### src/rtl/ball_physics.sv
// Pong ball motion engine: frame-stepped ball position with wall and paddle
// reflection, miss detection and a SERVE/PLAY scoring state machine.
module ball_physics #(
  parameter logic [15:0] STEP_X        = 16'd4,
  parameter logic [15:0] STEP_Y        = 16'd3,
  parameter logic [15:0] BALL_SIZE     = 16'd8,
  parameter logic [15:0] PADDLE_HEIGHT = 16'd100,
  parameter logic [15:0] PADDLE_WIDTH  = 16'd10,
  parameter logic [7:0]  SERVE_DELAY   = 8'd60
) (
  input  logic        clk,
  input  logic        rst,
  input  logic        frame_tick,
  input  logic [31:0] dimensions,
  input  logic [31:0] leftPaddle,
  input  logic [31:0] rightPaddle,
  output logic [31:0] ballPosition,
  output logic        in_play,
  output logic        hit,
  output logic        score_left,
  output logic        score_right
);

  typedef enum logic {
    ST_SERVE = 1'b0,
    ST_PLAY  = 1'b1
  } state_t;

  localparam logic signed [16:0] STEP_X_S  = $signed({1'b0, STEP_X});
  localparam logic signed [16:0] BALL_S    = $signed({1'b0, BALL_SIZE});
  localparam logic signed [16:0] PWIDTH_S  = $signed({1'b0, PADDLE_WIDTH});
  localparam logic [16:0]        STEP_Y_U  = {1'b0, STEP_Y};
  localparam logic [16:0]        BALL_U    = {1'b0, BALL_SIZE};
  localparam logic [16:0]        PHEIGHT_U = {1'b0, PADDLE_HEIGHT};

  state_t      r_state;
  state_t      w_state_nxt;
  logic [15:0] r_x;
  logic [15:0] r_y;
  logic        r_dir_x;
  logic        r_dir_y;
  logic [7:0]  r_cnt;
  logic        r_hit;
  logic        r_score_l;
  logic        r_score_r;

  logic [15:0] w_x_nxt;
  logic [15:0] w_y_nxt;
  logic        w_dir_x_nxt;
  logic        w_dir_y_nxt;
  logic [7:0]  w_cnt_nxt;
  logic        w_hit_nxt;
  logic        w_score_l_nxt;
  logic        w_score_r_nxt;

  logic [15:0] w_width;
  logic [15:0] w_height;
  logic [15:0] w_lp_x;
  logic [15:0] w_lp_y;
  logic [15:0] w_rp_x;
  logic [15:0] w_rp_y;

  assign w_width  = dimensions[31:16];
  assign w_height = dimensions[15:0];
  assign w_lp_x   = leftPaddle[31:16];
  assign w_lp_y   = leftPaddle[15:0];
  assign w_rp_x   = rightPaddle[31:16];
  assign w_rp_y   = rightPaddle[15:0];

  // Vertical geometry, unsigned 17-bit so y+STEP_Y cannot wrap.
  logic [16:0] w_y_u;
  logic [16:0] w_limit;
  logic [16:0] w_y_dn;
  logic [16:0] w_ball_bot;
  logic        w_y_top_hit;
  logic        w_y_bot_hit;

  assign w_y_u       = {1'b0, r_y};
  assign w_limit     = {1'b0, w_height} - BALL_U;
  assign w_y_dn      = w_y_u + STEP_Y_U;
  assign w_ball_bot  = w_y_u + BALL_U - 17'd1;
  assign w_y_top_hit = (w_y_u < STEP_Y_U);
  assign w_y_bot_hit = (w_y_dn >= w_limit);

  // Paddle row overlap against the pre-update ball rows.
  logic w_ovl_l;
  logic w_ovl_r;

  assign w_ovl_l = (w_y_u <= ({1'b0, w_lp_y} + PHEIGHT_U - 17'd1)) &&
                   (w_ball_bot >= {1'b0, w_lp_y});
  assign w_ovl_r = (w_y_u <= ({1'b0, w_rp_y} + PHEIGHT_U - 17'd1)) &&
                   (w_ball_bot >= {1'b0, w_rp_y});

  // Horizontal geometry, signed 17-bit so a face near zero compares correctly.
  logic signed [16:0] w_x_s;
  logic signed [16:0] w_x_lstep;
  logic signed [16:0] w_x_rstep;
  logic signed [16:0] w_face_l;
  logic signed [16:0] w_face_r;
  logic signed [16:0] w_edge_r;
  logic               w_cross_l;
  logic               w_cross_r;
  logic               w_miss_l;
  logic               w_miss_r;

  assign w_x_s     = $signed({1'b0, r_x});
  assign w_x_lstep = w_x_s - STEP_X_S;
  assign w_x_rstep = w_x_s + STEP_X_S;
  assign w_face_l  = $signed({1'b0, w_lp_x}) + PWIDTH_S;
  assign w_face_r  = $signed({1'b0, w_rp_x}) - BALL_S;
  assign w_edge_r  = $signed({1'b0, w_width}) - BALL_S;
  assign w_cross_l = (w_x_s > w_face_l) && (w_x_lstep <= w_face_l);
  assign w_cross_r = (w_x_s < w_face_r) && (w_x_rstep >= w_face_r);
  assign w_miss_l  = (r_x < STEP_X);
  assign w_miss_r  = (w_x_rstep >= w_edge_r);

  always_ff @(posedge clk or posedge rst) begin
    if (rst) begin
      r_state <= ST_SERVE;
    end else begin
      r_state <= w_state_nxt;
    end
  end

  always_comb begin
    w_state_nxt   = r_state;
    w_x_nxt       = r_x;
    w_y_nxt       = r_y;
    w_dir_x_nxt   = r_dir_x;
    w_dir_y_nxt   = r_dir_y;
    w_cnt_nxt     = r_cnt;
    w_hit_nxt     = 1'b0;
    w_score_l_nxt = 1'b0;
    w_score_r_nxt = 1'b0;

    case (r_state)
      ST_SERVE: begin
        w_x_nxt = w_width >> 1;
        w_y_nxt = w_height >> 1;
        if (frame_tick) begin
          if (r_cnt == SERVE_DELAY) begin
            w_cnt_nxt   = 8'd0;
            w_dir_y_nxt = 1'b1;
            w_state_nxt = ST_PLAY;
          end else begin
            w_cnt_nxt = r_cnt + 8'd1;
          end
        end
      end

      ST_PLAY: begin
        if (frame_tick) begin
          if (!r_dir_y) begin
            if (w_y_top_hit) begin
              w_y_nxt     = 16'd0;
              w_dir_y_nxt = 1'b1;
            end else begin
              w_y_nxt = r_y - STEP_Y;
            end
          end else begin
            if (w_y_bot_hit) begin
              w_y_nxt     = w_limit[15:0];
              w_dir_y_nxt = 1'b0;
            end else begin
              w_y_nxt = w_y_dn[15:0];
            end
          end

          // A score discards this tick's vertical move; SERVE recentres next clock.
          if (!r_dir_x) begin
            if (w_cross_l && w_ovl_l) begin
              w_x_nxt     = w_face_l[15:0];
              w_dir_x_nxt = 1'b1;
              w_hit_nxt   = 1'b1;
            end else if (w_miss_l) begin
              w_score_r_nxt = 1'b1;
              w_dir_x_nxt   = 1'b0;
              w_y_nxt       = r_y;
              w_dir_y_nxt   = r_dir_y;
              w_state_nxt   = ST_SERVE;
            end else begin
              w_x_nxt = r_x - STEP_X;
            end
          end else begin
            if (w_cross_r && w_ovl_r) begin
              w_x_nxt     = w_face_r[15:0];
              w_dir_x_nxt = 1'b0;
              w_hit_nxt   = 1'b1;
            end else if (w_miss_r) begin
              w_score_l_nxt = 1'b1;
              w_dir_x_nxt   = 1'b1;
              w_y_nxt       = r_y;
              w_dir_y_nxt   = r_dir_y;
              w_state_nxt   = ST_SERVE;
            end else begin
              w_x_nxt = r_x + STEP_X;
            end
          end
        end
      end

      default: begin
        w_state_nxt = ST_SERVE;
      end
    endcase
  end

  always_ff @(posedge clk or posedge rst) begin
    if (rst) begin
      r_x       <= 16'd0;
      r_y       <= 16'd0;
      r_dir_x   <= 1'b1;
      r_dir_y   <= 1'b1;
      r_cnt     <= 8'd0;
      r_hit     <= 1'b0;
      r_score_l <= 1'b0;
      r_score_r <= 1'b0;
    end else begin
      r_x       <= w_x_nxt;
      r_y       <= w_y_nxt;
      r_dir_x   <= w_dir_x_nxt;
      r_dir_y   <= w_dir_y_nxt;
      r_cnt     <= w_cnt_nxt;
      r_hit     <= w_hit_nxt;
      r_score_l <= w_score_l_nxt;
      r_score_r <= w_score_r_nxt;
    end
  end

  assign ballPosition = {r_x, r_y};
  assign in_play      = (r_state == ST_PLAY);
  assign hit          = r_hit;
  assign score_left   = r_score_l;
  assign score_right  = r_score_r;

endmodule

### config.mk
export PLATFORM = asap7
export DESIGN_NAME = ball_physics
export DESIGN_NICKNAME = d
export VERILOG_FILES = /design/src/rtl/ball_physics.sv
export SDC_FILE = /design/constraint.sdc
export NUM_CORES = 1
export LEC_CHECK = 0
export ABC_CLOCK_PERIOD_IN_PS = 1240
export BUFFER_PORTS_ARGS = -buffer_cell BUFx2_ASAP7_75t_R
export CAP_MARGIN = 20
export CORE_ASPECT_RATIO = 0.7
export CORE_MARGIN = 1
export CORE_UTILIZATION = 58
export CORNER = WC
export CTS_BUF_LIST = BUFx8_ASAP7_75t_R
export DETAILED_ROUTE_END_ITERATION = 12
export GPL_ROUTABILITY_DRIVEN = 1
export GPL_TIMING_DRIVEN = 0
export PLACE_DENSITY = 0.8
export SYNTH_ARGS = -nofsm -noshare
export SYNTH_HDL_FRONTEND = slang
export SYNTH_SLANG_ARGS = --single-unit
### constraint.sdc
# times in ps, capacitances in fF
create_clock -name clk -period 1240 [get_ports clk]
set_input_delay 248 -clock clk [delete_from_list [all_inputs] [get_ports clk]]
set_output_delay 248 -clock clk [all_outputs]
set_load 3 [all_outputs]
Word-level counts from Yosys, hierarchy flattened. Cells that the tools add are included.

Input bits: 99. Output and inout port bits: 36. Bits in registers: 46. Word-level logic and storage cells: 111.

Magnitude comparators: 12. $add $sub $neg: 17. Eq/ne operators: 6. Bitwise operators: 1. Reductions and logical operators: 10. Mux-type cells: 56.

Operators with widths (count): two-way mux 16 bit (15); case mux 16 bit (2 select lines) (2); greater-or-equal comparator 17 bit (3); subtractor 16 x 4 -> 17 bit (second input constant) (3); subtractor 17 x 1 -> 17 bit (second input constant) (3); two-way mux 1 bit (36); adder 16 x 4 -> 17 bit (second input constant) (2); adder 16 x 7 -> 17 bit (second input constant) (2); greater-or-equal comparator 17 x 16 -> 1 bit (2); <= comparator 16 x 17 -> 1 bit (2); adder 16 x 2 -> 17 bit (second input constant) (1); adder 16 x 3 -> 17 bit (second input constant) (1); > comparator 17 bit (1); <= comparator 17 bit (1); < comparator 17 bit (1); subtractor 16 x 3 -> 17 bit (second input constant) (1); adder 16 x 3 -> 16 bit (second input constant) (1); < comparator 16 x 2 -> 1 bit (second input constant) (1); < comparator 16 x 3 -> 1 bit (second input constant) (1); subtractor 16 x 2 -> 16 bit (second input constant) (1); subtractor 16 x 3 -> 16 bit (second input constant) (1); adder 8 x 1 -> 8 bit (second input constant) (1); == test 8 x 6 -> 1 bit (second input constant) (1); two-way mux 8 bit (1); other kinds (8) (18).

Longest topological paths before layout. Gate-level depths: netlist of run 1.

Word-level depth: 9. Depth in mapped cells: 18. Gate-level depth less buffers: 13.

Least setup slack after synthesis of run 1. Ideal clock, no wire load.

Path kind: input-to-reg. Start point: input port leftPaddle[20]. End point: register r_x[12]. Data required time: 1202.7 ps. Data arrival time: 1001.5 ps. Slack: 201.1 ps. Library setup time: 37.3 ps. Path buffers: 3. Stages: 16. Cell sequence: BUFx2 -> AND3x1 -> AND3x1 -> BUFx3 -> XNOR2x2 -> AO22x1 -> AO21x1 -> OR5x1 -> OA21x2 -> AO21x1 -> OR4x1 -> BUFx3 -> AND2x2 -> AO21x1 -> AO222x2 -> OAI21x1.

Word-level cells in the longest chain between the ends: 8. Elaborated cells on any way between the ends: 11. Classes of those cells: 1 x add/sub; 2 x order compare; 1 x eq/ne; 4 x mux; 3 x reduce/logical.

RTL lines: from (decl) (line 15) `input logic [31:0] leftPaddle,`; adder 16 x 4 -> 17 bit * (line 109) `assign w_face_l = $signed({1'b0, w_lp_x}) + PWIDTH_S;`; > comparator 17 bit or <= comparator 17 bit (tied branches) (line 112) `assign w_cross_l = (w_x_s > w_face_l) && (w_x_lstep <= w_face_l);`; logical AND 1 bit (line 112); logical AND 1 bit (line 171) `if (w_cross_l && w_ovl_l) begin`; two-way mux 16 bit (line 171); two-way mux 16 bit (line 170) `if (!r_dir_x) begin`; two-way mux 16 bit (line 152) `if (frame_tick) begin`; case mux 16 bit (2 select lines) (line 136) `case (r_state)`; to (signal assigned) (line 219) `r_x <= w_x_nxt;`; to (decl) (line 38) `logic [15:0] r_x;`.

Every way passes the cells marked *; elsewhere a longest branch is shown, timed or not. The select of a mux whose other input is x is not followed. A chain may end at the register's enable or synchronous reset.

Final worst setup path of run 1.
Start point: input port leftPaddle[20]. End point: register r_x[13].

The elaborated chain is that of the path after synthesis.

==> key figures, run 1 <==
Worst setup path
  – Worst path arrival time: 1088 ps
  – Worst R2R Start: r_y[1]
  – RR Endpoint: r_y[2]
  – CP Class: primary input to flop
  – WP data required: 1285 ps
  – Reg2Reg Setup Slack: 261 ps
  – Critical Path Sink Type: flop
  – Worst R2R Path Depth: 15
  – CP Max Fanout: 10
  – Critical Path Source Type: primary input

Yosys
  – Top cell type's share of synthesized area: 11.6%
  – Number of synthesized register bits: 46
  – Synth warn: 1
  – Dominant synthesized flop cell: DFFASRHQNx1
  – Netlist cell types: 43
  – Leading area contributor after synthesis: XNOR2x2
  – Post-synthesis sequential area ratio: 9.82%
  – Post-Syn Area: 178 um^2
  – Post-Syn Area per Cell: 0.115 um^2
  – Async set-reset flop share out of synthesis: 100%
  – Synth top area cells: XNOR2x2 12%, DFFASRHQNx1 9.8%, OA21x2 5.2%
  – Post-Syn Instances: 1,538

Layout
  – Total area of sequential cells: 17.4 um^2
  – Diodes inserted: 0
  – # fillers: 1,718
  – Area grow syn2layout: 8.09%
  – Multi-input gate area: 145 um^2
  – Nets: 1,794
  – Layout cell share with drive strength beyond 1: 44.9%
  – Fin util: 64.4%

Detailed routing
  – Initial DRT Pass Iterations: 5
  – Via count: 16,300
  – Final wirelength: 4.79 mm
  – Routed WL per cell: 2.66 um
  – DRT iter0 DRCs: 435
  – DRC viols: 0
  – Post-DR vias/cell: 9.04
  – Routed Antenna Nets: 0

Global routing
  – First-pass GRT wire length: 7.24 mm
  – Largest net degree at the start of global routing: 19
  – Vias in the first global route: 13,700
  – Grt ovf: 0
  – Total track usage: 14.5%

Die
  – Core ar.: 298 um^2
  – IO Pins: 135
  – Die height: 16.6 um
  – Initial Utilization: 59.5%
  – Site row count: 53
  – Chip Width: 22.9 um
  – Die footprint: 381 um^2

STA
  – Worst Tran Pin Value: 144 ps
  – Finish-stage setup viols: 0
  – Final Max Slew Viols: 0
  – Unrepaired setup endpoints after global routing: false
  – Final worst clock skew: 4.84 ps
  – Setup TNS Final: 0 ps
  – F_max: 959 MHz
  – Tcrit/Tclk final: 84.1%
  – Fin. Hold Viols: 0
  – Min Tclk post-route: 1042 ps
  – Slew headroom: 55.1%

CTS
  – Clock sink count: 46
  – CTS tree: done
  – Clk root buf: BUFx8
  – Clock latency on the worst-skew pair: 74 ps
  – H-tree lvl count: 2
  – Post-CTS setup buffers: 0
  – Post-CTS Resized: 0
  – CTS Buffer Depth: 2
  – Clk pin slew, worst setup/hold paths: 28 ps
  – Hold_buf cts: 0
  – Cts bufs inserted: 5

Placement
  – Detailed Place HPWL: 3.93 mm
  – Final RePlAce weighted congestion: 0.627
  – Port Buf Inserts: 102

Min path
  – Worst hold start: r_cnt[2]
  – Worst Hold Class: flop to flop
  – Hold path endpoint: r_cnt[2]
  – Hold Path Cell Cnt: 2

Pwr
  – Lkg Pwr: 1950 nW
  – VDD IR max: 1330 uV
  – Tot Pwr: 0.000735 W
  – Pwr/cell area: 3830 mW/mm^2

Run
  – Max Cap Violations: 0

Run status
  – Status: complete, no violations
==> per-stage QoR <==
stage	setup WS, ps	cells	area, um^2	hold slack [ps]
6_report	198	1801	192	108
5_1_grt	178	1801	192	113
4_1_cts	209	1801	192	108
3_5_place_dp	131	1793	191	107
3_3_place_gp	135	1791	190	107
2_1_floorplan	201	1583	180	104
==> routing by layer <==
| layer | track usage [%] | share of wire (%) | up-vias | wire length, um |
|---|---|---|---|---|
| M7 | 0 | 0 | - | 0 |
| M6 | 0 | 0.021 | 0 | 1 |
| M5 | 1.78 | 2.0 | 4 | 98 |
| M4 | 5.77 | 19 | 119 | 930 |
| M3 | 24.5 | 41 | 1575 | 1980 |
| M2 | 39.1 | 37 | 8644 | 1790 |
| M1 | - | - | 5939 | - |
==> report_power, final <==
group	leakage [nW]	total, W	internal, W	switching [W]
clock network	24.9	0.0000288	0.0000154	0.0000134
registers	113	0.0000712	0.0000578	0.0000134
logic	1820	0.000635	0.000309	0.000324
total	1950	0.000735	0.000382	0.000351
==> worst max-delay path by stage <==
| stage | slack (ps) | startpoint | endpoint | depth (start not counted) |
|---|---|---|---|---|
| finish | 198 | leftPaddle[20] | r_x[13] | 16 |
| global route | 178 | leftPaddle[20] | r_x[13] | 16 |
| CTS | 209 | leftPaddle[20] | r_x[13] | 16 |
| detailed placement | 131 | leftPaddle[20] | r_x[13] | 16 |
| global placement | 135 | rightPaddle[20] | r_x[10] | 15 |
| floorplan | 201 | leftPaddle[20] | r_x[12] | 16 |
==> critical path, stage by stage <==
cell and delay (ps):
BUFx2 49, AND3x1 88, AND3x1 52, BUFx3 42, AND4x1 68, XNOR2x2 69, XNOR2x2 50, OR4x1 70
NOR2x1 29, AO211x2 40, AND4x1 67, BUFx2 72, NAND2x1 20, OA211x2 58, AOI221x1 22, OA21x2 36
==> state kept, by name, summed over array words and instances (netlist names) <==
register,count
in_play,1
r_x,16
hit,1
r_dir_y,1
score_right,1
r_dir_x,1
r_cnt,8
score_left,1
r_y,16
==> cell families after synthesis <==
family	synth area share [%]
fa+ha+maj	1.30
other cells	0.0246
compound gates	35.4
simple gates	29.7
buf+inv	8.24
xor+xnor	15.6
flops	9.82
==> layout by cell type, fill, tap and decap left out, types with 8 or more instances in the layout <==
cell type,instances
AO22x1,20
AO221x1,30
AND4x1,49
OR4x1,39
XNOR2x2,128
AO31x2,11
OR5x1,21
OA21x2,90
XOR2x2,41
MAJx2,16
OA22x2,20
AO211x2,9
OR3x1,93
AOI211x1,14
AOI221x1,12
TIEHIx1,46
OAI21x1,41
AO32x1,24
OA211x2,54
DFFASRHQNx1,46
INVx1,106
AO222x2,8
AOI21x1,27
OR2x2,52
NAND2x1,80
NOR3x1,9
BUFx3,13
NAND3x1,11
AND2x2,71
NOR2x1,60
BUFx2,217
AO21x1,98
AOI22x1,22
AND3x1,72
==> cell usage after synthesis, drive strengths merged, types with 5 or more instances <==
cell type  instances
OAI21             41
AO221             30
OA31               7
AND4              49
OR2               52
OA21              90
AO31              11
AND3              72
OA222              7
NAND3             11
AOI22             22
XNOR2            131
AND2              71
AO32              24
AO22              20
NAND2             80
DFFASRHQN         46
OR5               21
AO222              8
AO21              98
AOI221            12
OA22              20
AND5               5
OR3               93
INV              107
AOI21             27
XOR2              41
OA211             54
NOR2              60
AOI211            14
OAI22              5
OR4               39
NOR3               9
AO211              9
BUF              131
MAJ               16
==> final cells by class <==
class / count / area share, %
clock inverter: 1 / 0.0532
timing repair buffer: 104 / 4.15
clock buffer: 7 / 0.638
tie: 46 / 1.05
sequential: 46 / 9.08
inverter: 107 / 2.45
multi-input combinational: 1253 / 75.8
tap: 106 / 1.61
buffer: 131 / 5.19
(Power assumes the default switching activity.)
==> run 2, diff against run 1 <==
==> config.mk (replaced) <==
export PLATFORM = asap7
export DESIGN_NAME = ball_physics
export DESIGN_NICKNAME = d
export VERILOG_FILES = /design/src/rtl/ball_physics.sv
export SDC_FILE = /design/constraint.sdc
export NUM_CORES = 1
export LEC_CHECK = 0
export ABC_CLOCK_PERIOD_IN_PS = 856
export BUFFER_PORTS_ARGS = -buffer_cell BUFx2_ASAP7_75t_R
export CAP_MARGIN = 20
export CORE_ASPECT_RATIO = 0.7
export CORE_MARGIN = 1
export CORE_UTILIZATION = 56
export CORNER = WC
export CTS_BUF_LIST = BUFx8_ASAP7_75t_R
export DETAILED_ROUTE_END_ITERATION = 12
export GPL_ROUTABILITY_DRIVEN = 1
export GPL_TIMING_DRIVEN = 0
export PLACE_DENSITY = 0.81
export SYNTH_ARGS = -nofsm -noshare
export SYNTH_HDL_FRONTEND = slang
export SYNTH_SLANG_ARGS = --single-unit
==> constraint.sdc (replaced) <==
# times in ps, capacitances in fF
create_clock -name clk -period 856 [get_ports clk]
set_input_delay 171.2 -clock clk [delete_from_list [all_inputs] [get_ports clk]]
set_output_delay 171.2 -clock clk [all_outputs]
set_load 3 [all_outputs]
==> run 2 against run 1 <==
The run now ends with negative setup slack unresolved. Clock-buffer cell count down 2. Non-clock buffer count is 74 higher. Utilization up 1.4 points. Hold slack improved by 1.0 ps. Sequential power rose by 46%. Sequential share of layout area down 0.51 points. Setup slack lost 230 ps. Register-to-register slack got worse by 300 ps. First-iteration DRC count increased by 15%. Critical endpoint is now r_x[14]. Largest cell class unchanged.
==> key figures, run 2 (synthesized netlist as in run 1, its figures left out) <==
Run status
  – Status: finished with violations
  – Failing checks: negative setup slack

Layout
  – Most common cell after layout, fill and taps aside: BUFx2
  – Most frequent cells in the layout: 224 x BUFx2, 128 x XNOR2x2, 103 x INVx1, 96 x AO21x1, 92 x OR3x1
  – Multi-input gate area: 147 um^2 (+1.2%)
  – Layout cell share with drive strength beyond 1: 49.1% (+4.2 points)
  – Final Cell Area: 203 um^2 (+5.9%)
  – Area grow syn2layout: 14.5%
  – # fillers: 1,680 (-2.2%)
  – Largest registers: r_x: 16 flops, r_y: 16 flops, r_cnt: 8 flops
  – Total area of sequential cells: 17.4 um^2 (unchanged)
  – Nets: 1,868 (+4.1%)
  – Diodes inserted: 0 (unchanged)

STA
  – Final worst clock skew: 4.89 ps (+0.0455 ps)
  – Tcrit/Tclk final: 104%
  – F_max: 1120 MHz
  – Min Tclk post-route: 890 ps
  – Worst setup margin: -33.7 ps (-231 ps)
  – Fin. Hold Viols: 0 (unchanged)
  – Finish-stage setup viols: 31 (+31)
  – Slew headroom: 50.2% (-4.9 points)
  – Final Max Slew Viols: 0 (unchanged)
  – Worst hold slack: 109 ps (+1.02 ps)
  – Unrepaired setup endpoints after global routing: true
  – Worst Tran Pin Value: 159 ps (+15.6 ps)
  – Setup TNS Final: -461 ps (-461 ps)

Pwr
  – Pwr/cell area: 5600 mW/mm^2 (+46%)
  – Lkg Pwr: 2230 nW (+14%)
  – VDD IR max: 1770 uV (+34%)

Global routing
  – Grt ovf: 0 (unchanged)
  – Largest net degree at the start of global routing: 20 (+1)
  – First-pass GRT wire length: 7.62 mm (+5.1%)
  – Total track usage: 15.0% (+0.48 points)
  – Vias in the first global route: 14,200 (+4.0%)

Detailed routing
  – Post-DR vias/cell: 9.13 (+1.0%)
  – Via count: 17,100 (+5.3%)
  – DRT iter0 DRCs: 502 (+15%)
  – WL M3: 2.15 mm (+8.8%)
  – Routed Antenna Nets: 0 (unchanged)
  – Final wirelength: 5.13 mm (+7.1%)
  – DRC viols: 0 (unchanged)
  – M2 WL: 1.87 mm (+4.7%)
  – Initial DRT Pass Iterations: 4 (-1)
  – Routed WL per cell: 2.73 um (+2.7%)
  – M4 WL: 1.00 mm (+7.6%)

Worst setup path
  – WP data required: 901 ps (-384 ps)
  – Worst path arrival time: 935 ps (-153 ps)
  – CP Class: flop to flop
  – CP Max Fanout: 7 (-3)
  – Critical Path Source Type: flop
  – Critical Path Sink Type: flop

Die
  – Die height: 16.9 um (+1.6%)
  – Core ar.: 309 um^2 (+3.7%)
  – Site row count: 54 (+1.9%)
  – Die footprint: 393 um^2 (+3.2%)
  – IO Pins: 135 (unchanged)
  – Initial Utilization: 57.4% (-2.1 points)
  – Chip Width: 23.3 um (+1.6%)

CTS
  – CTS tree: done
  – Clock latency on the worst-skew pair: 73 ps (about the same)
  – CTS Buffer Depth: 2 (unchanged)
  – H-tree lvl count: 2 (unchanged)
  – Clk root buf: BUFx8
  – Cts bufs inserted: 5 (unchanged)
  – Clk pin slew, worst setup/hold paths: 31 ps (+3 ps)
  – Clock sink count: 46 (unchanged)

Min path
  – Worst Hold Class: flop to flop

Run
  – Max Cap Violations: 0 (unchanged)

Placement
  – Detailed Place HPWL: 4.00 mm (+1.9%)
  – Post-DP Area: 192 um^2 (+0.93%)
  – Port Buf Inserts: 102 (unchanged)
  – Final RePlAce weighted congestion: 0.621 (-0.85%)
  – Place WS: -171 ps (-302 ps)
-- run 2: changes by cell type in the layout (fill, tap and decap cells not counted), moves of 4 or more --
cell	previous run	this run
BUFx6f	3	38
BUFx3	13	32
AND3x2	0	4
BUFx2	217	224
BUFx12f	2	8
AND3x1	72	65
AND4x1	49	41
AND4x2	0	8
BUFx4f	0	7
-- run 2: timing repair --
| item | 4_1_cts | 5_1_grt |
|---|---|---|
| setup endpoints to repair | 35 | 33 |
| pin swaps | 36 | 24 |
| cloned | 4 | 1 |
| gates resized for setup | 74 | 36 |
| setup buffers | 47 | 29 |
| hold buffers | 0 | 0 |
-- run 2: layout make-up --
class	count	area share, %
buffer	125	6.02
tie	46	0.989
inverter	107	2.33
clock buffer	5	0.430
multi-input combinational	1253	72.4
sequential	46	8.57
clock inverter	3	0.172
timing repair buffer	184	7.54
tap	108	1.55
-- run 2: worst paths after layout --
check / start / end / slack (ps) / depth (start not counted)
worst max-delay path: r_y[5] / r_x[14] / -34 / 15
worst min-delay path: r_cnt[2] / r_cnt[2] / 109 / 2
worst max register to register: r_y[5] / r_x[14] / -34 / 15
worst min register to register: r_cnt[2] / r_cnt[2] / 109 / 2
max in group asynchronous: rst / r_dir_x / 591 / 4
min in group asynchronous: rst / r_x[0] / 118 / 2
-- run 2: routing by layer --
metal | vias to the layer above | part of all wire (%) | global-route usage (%)
M6 | 0 | 0.039 | 0
M1 | 6083 | - | -
M2 | 9112 | 36 | 40.3
M7 | - | 0 | 0
M3 | 1821 | 42 | 25.8
M5 | 2 | 2.1 | 1.58
M4 | 122 | 20 | 5.67
-- run 2: critical path, stage by stage (launching register included) --
cell and delay, ps:
DFFASRHQNx1 97, BUFx6f 39, OR3x2 69, OR4x1 88, BUFx6f 40, XNOR2x2 46
AO221x1 46, OA211x2 52, OA211x2 62, AO221x1 57, BUFx3 35, OR3x1 63
AND2x4 43, BUFx6f 31, AO222x2 68, OAI21x1 20
-- run 2: power breakdown --
part / switching [W] / internal (W) / total, W / leakage [nW]
Combinational: 0.000497 / 0.000496 / 0.000996 / 2090
Sequential: 0.0000201 / 0.0000836 / 0.000104 / 113
Clock: 0.0000209 / 0.0000178 / 0.0000387 / 22.9
-- run 2: per-stage QoR --
stage	utilization [%]	instances	power, W
after global placement	62.0	1793	0.00101
after CTS	64.6	1851	0.00111
final	65.7	1877	0.00114
after detailed placement	62.2	1795	0.00102
after global routing	65.7	1877	0.00117
after floorplan	-	1583	0.000885
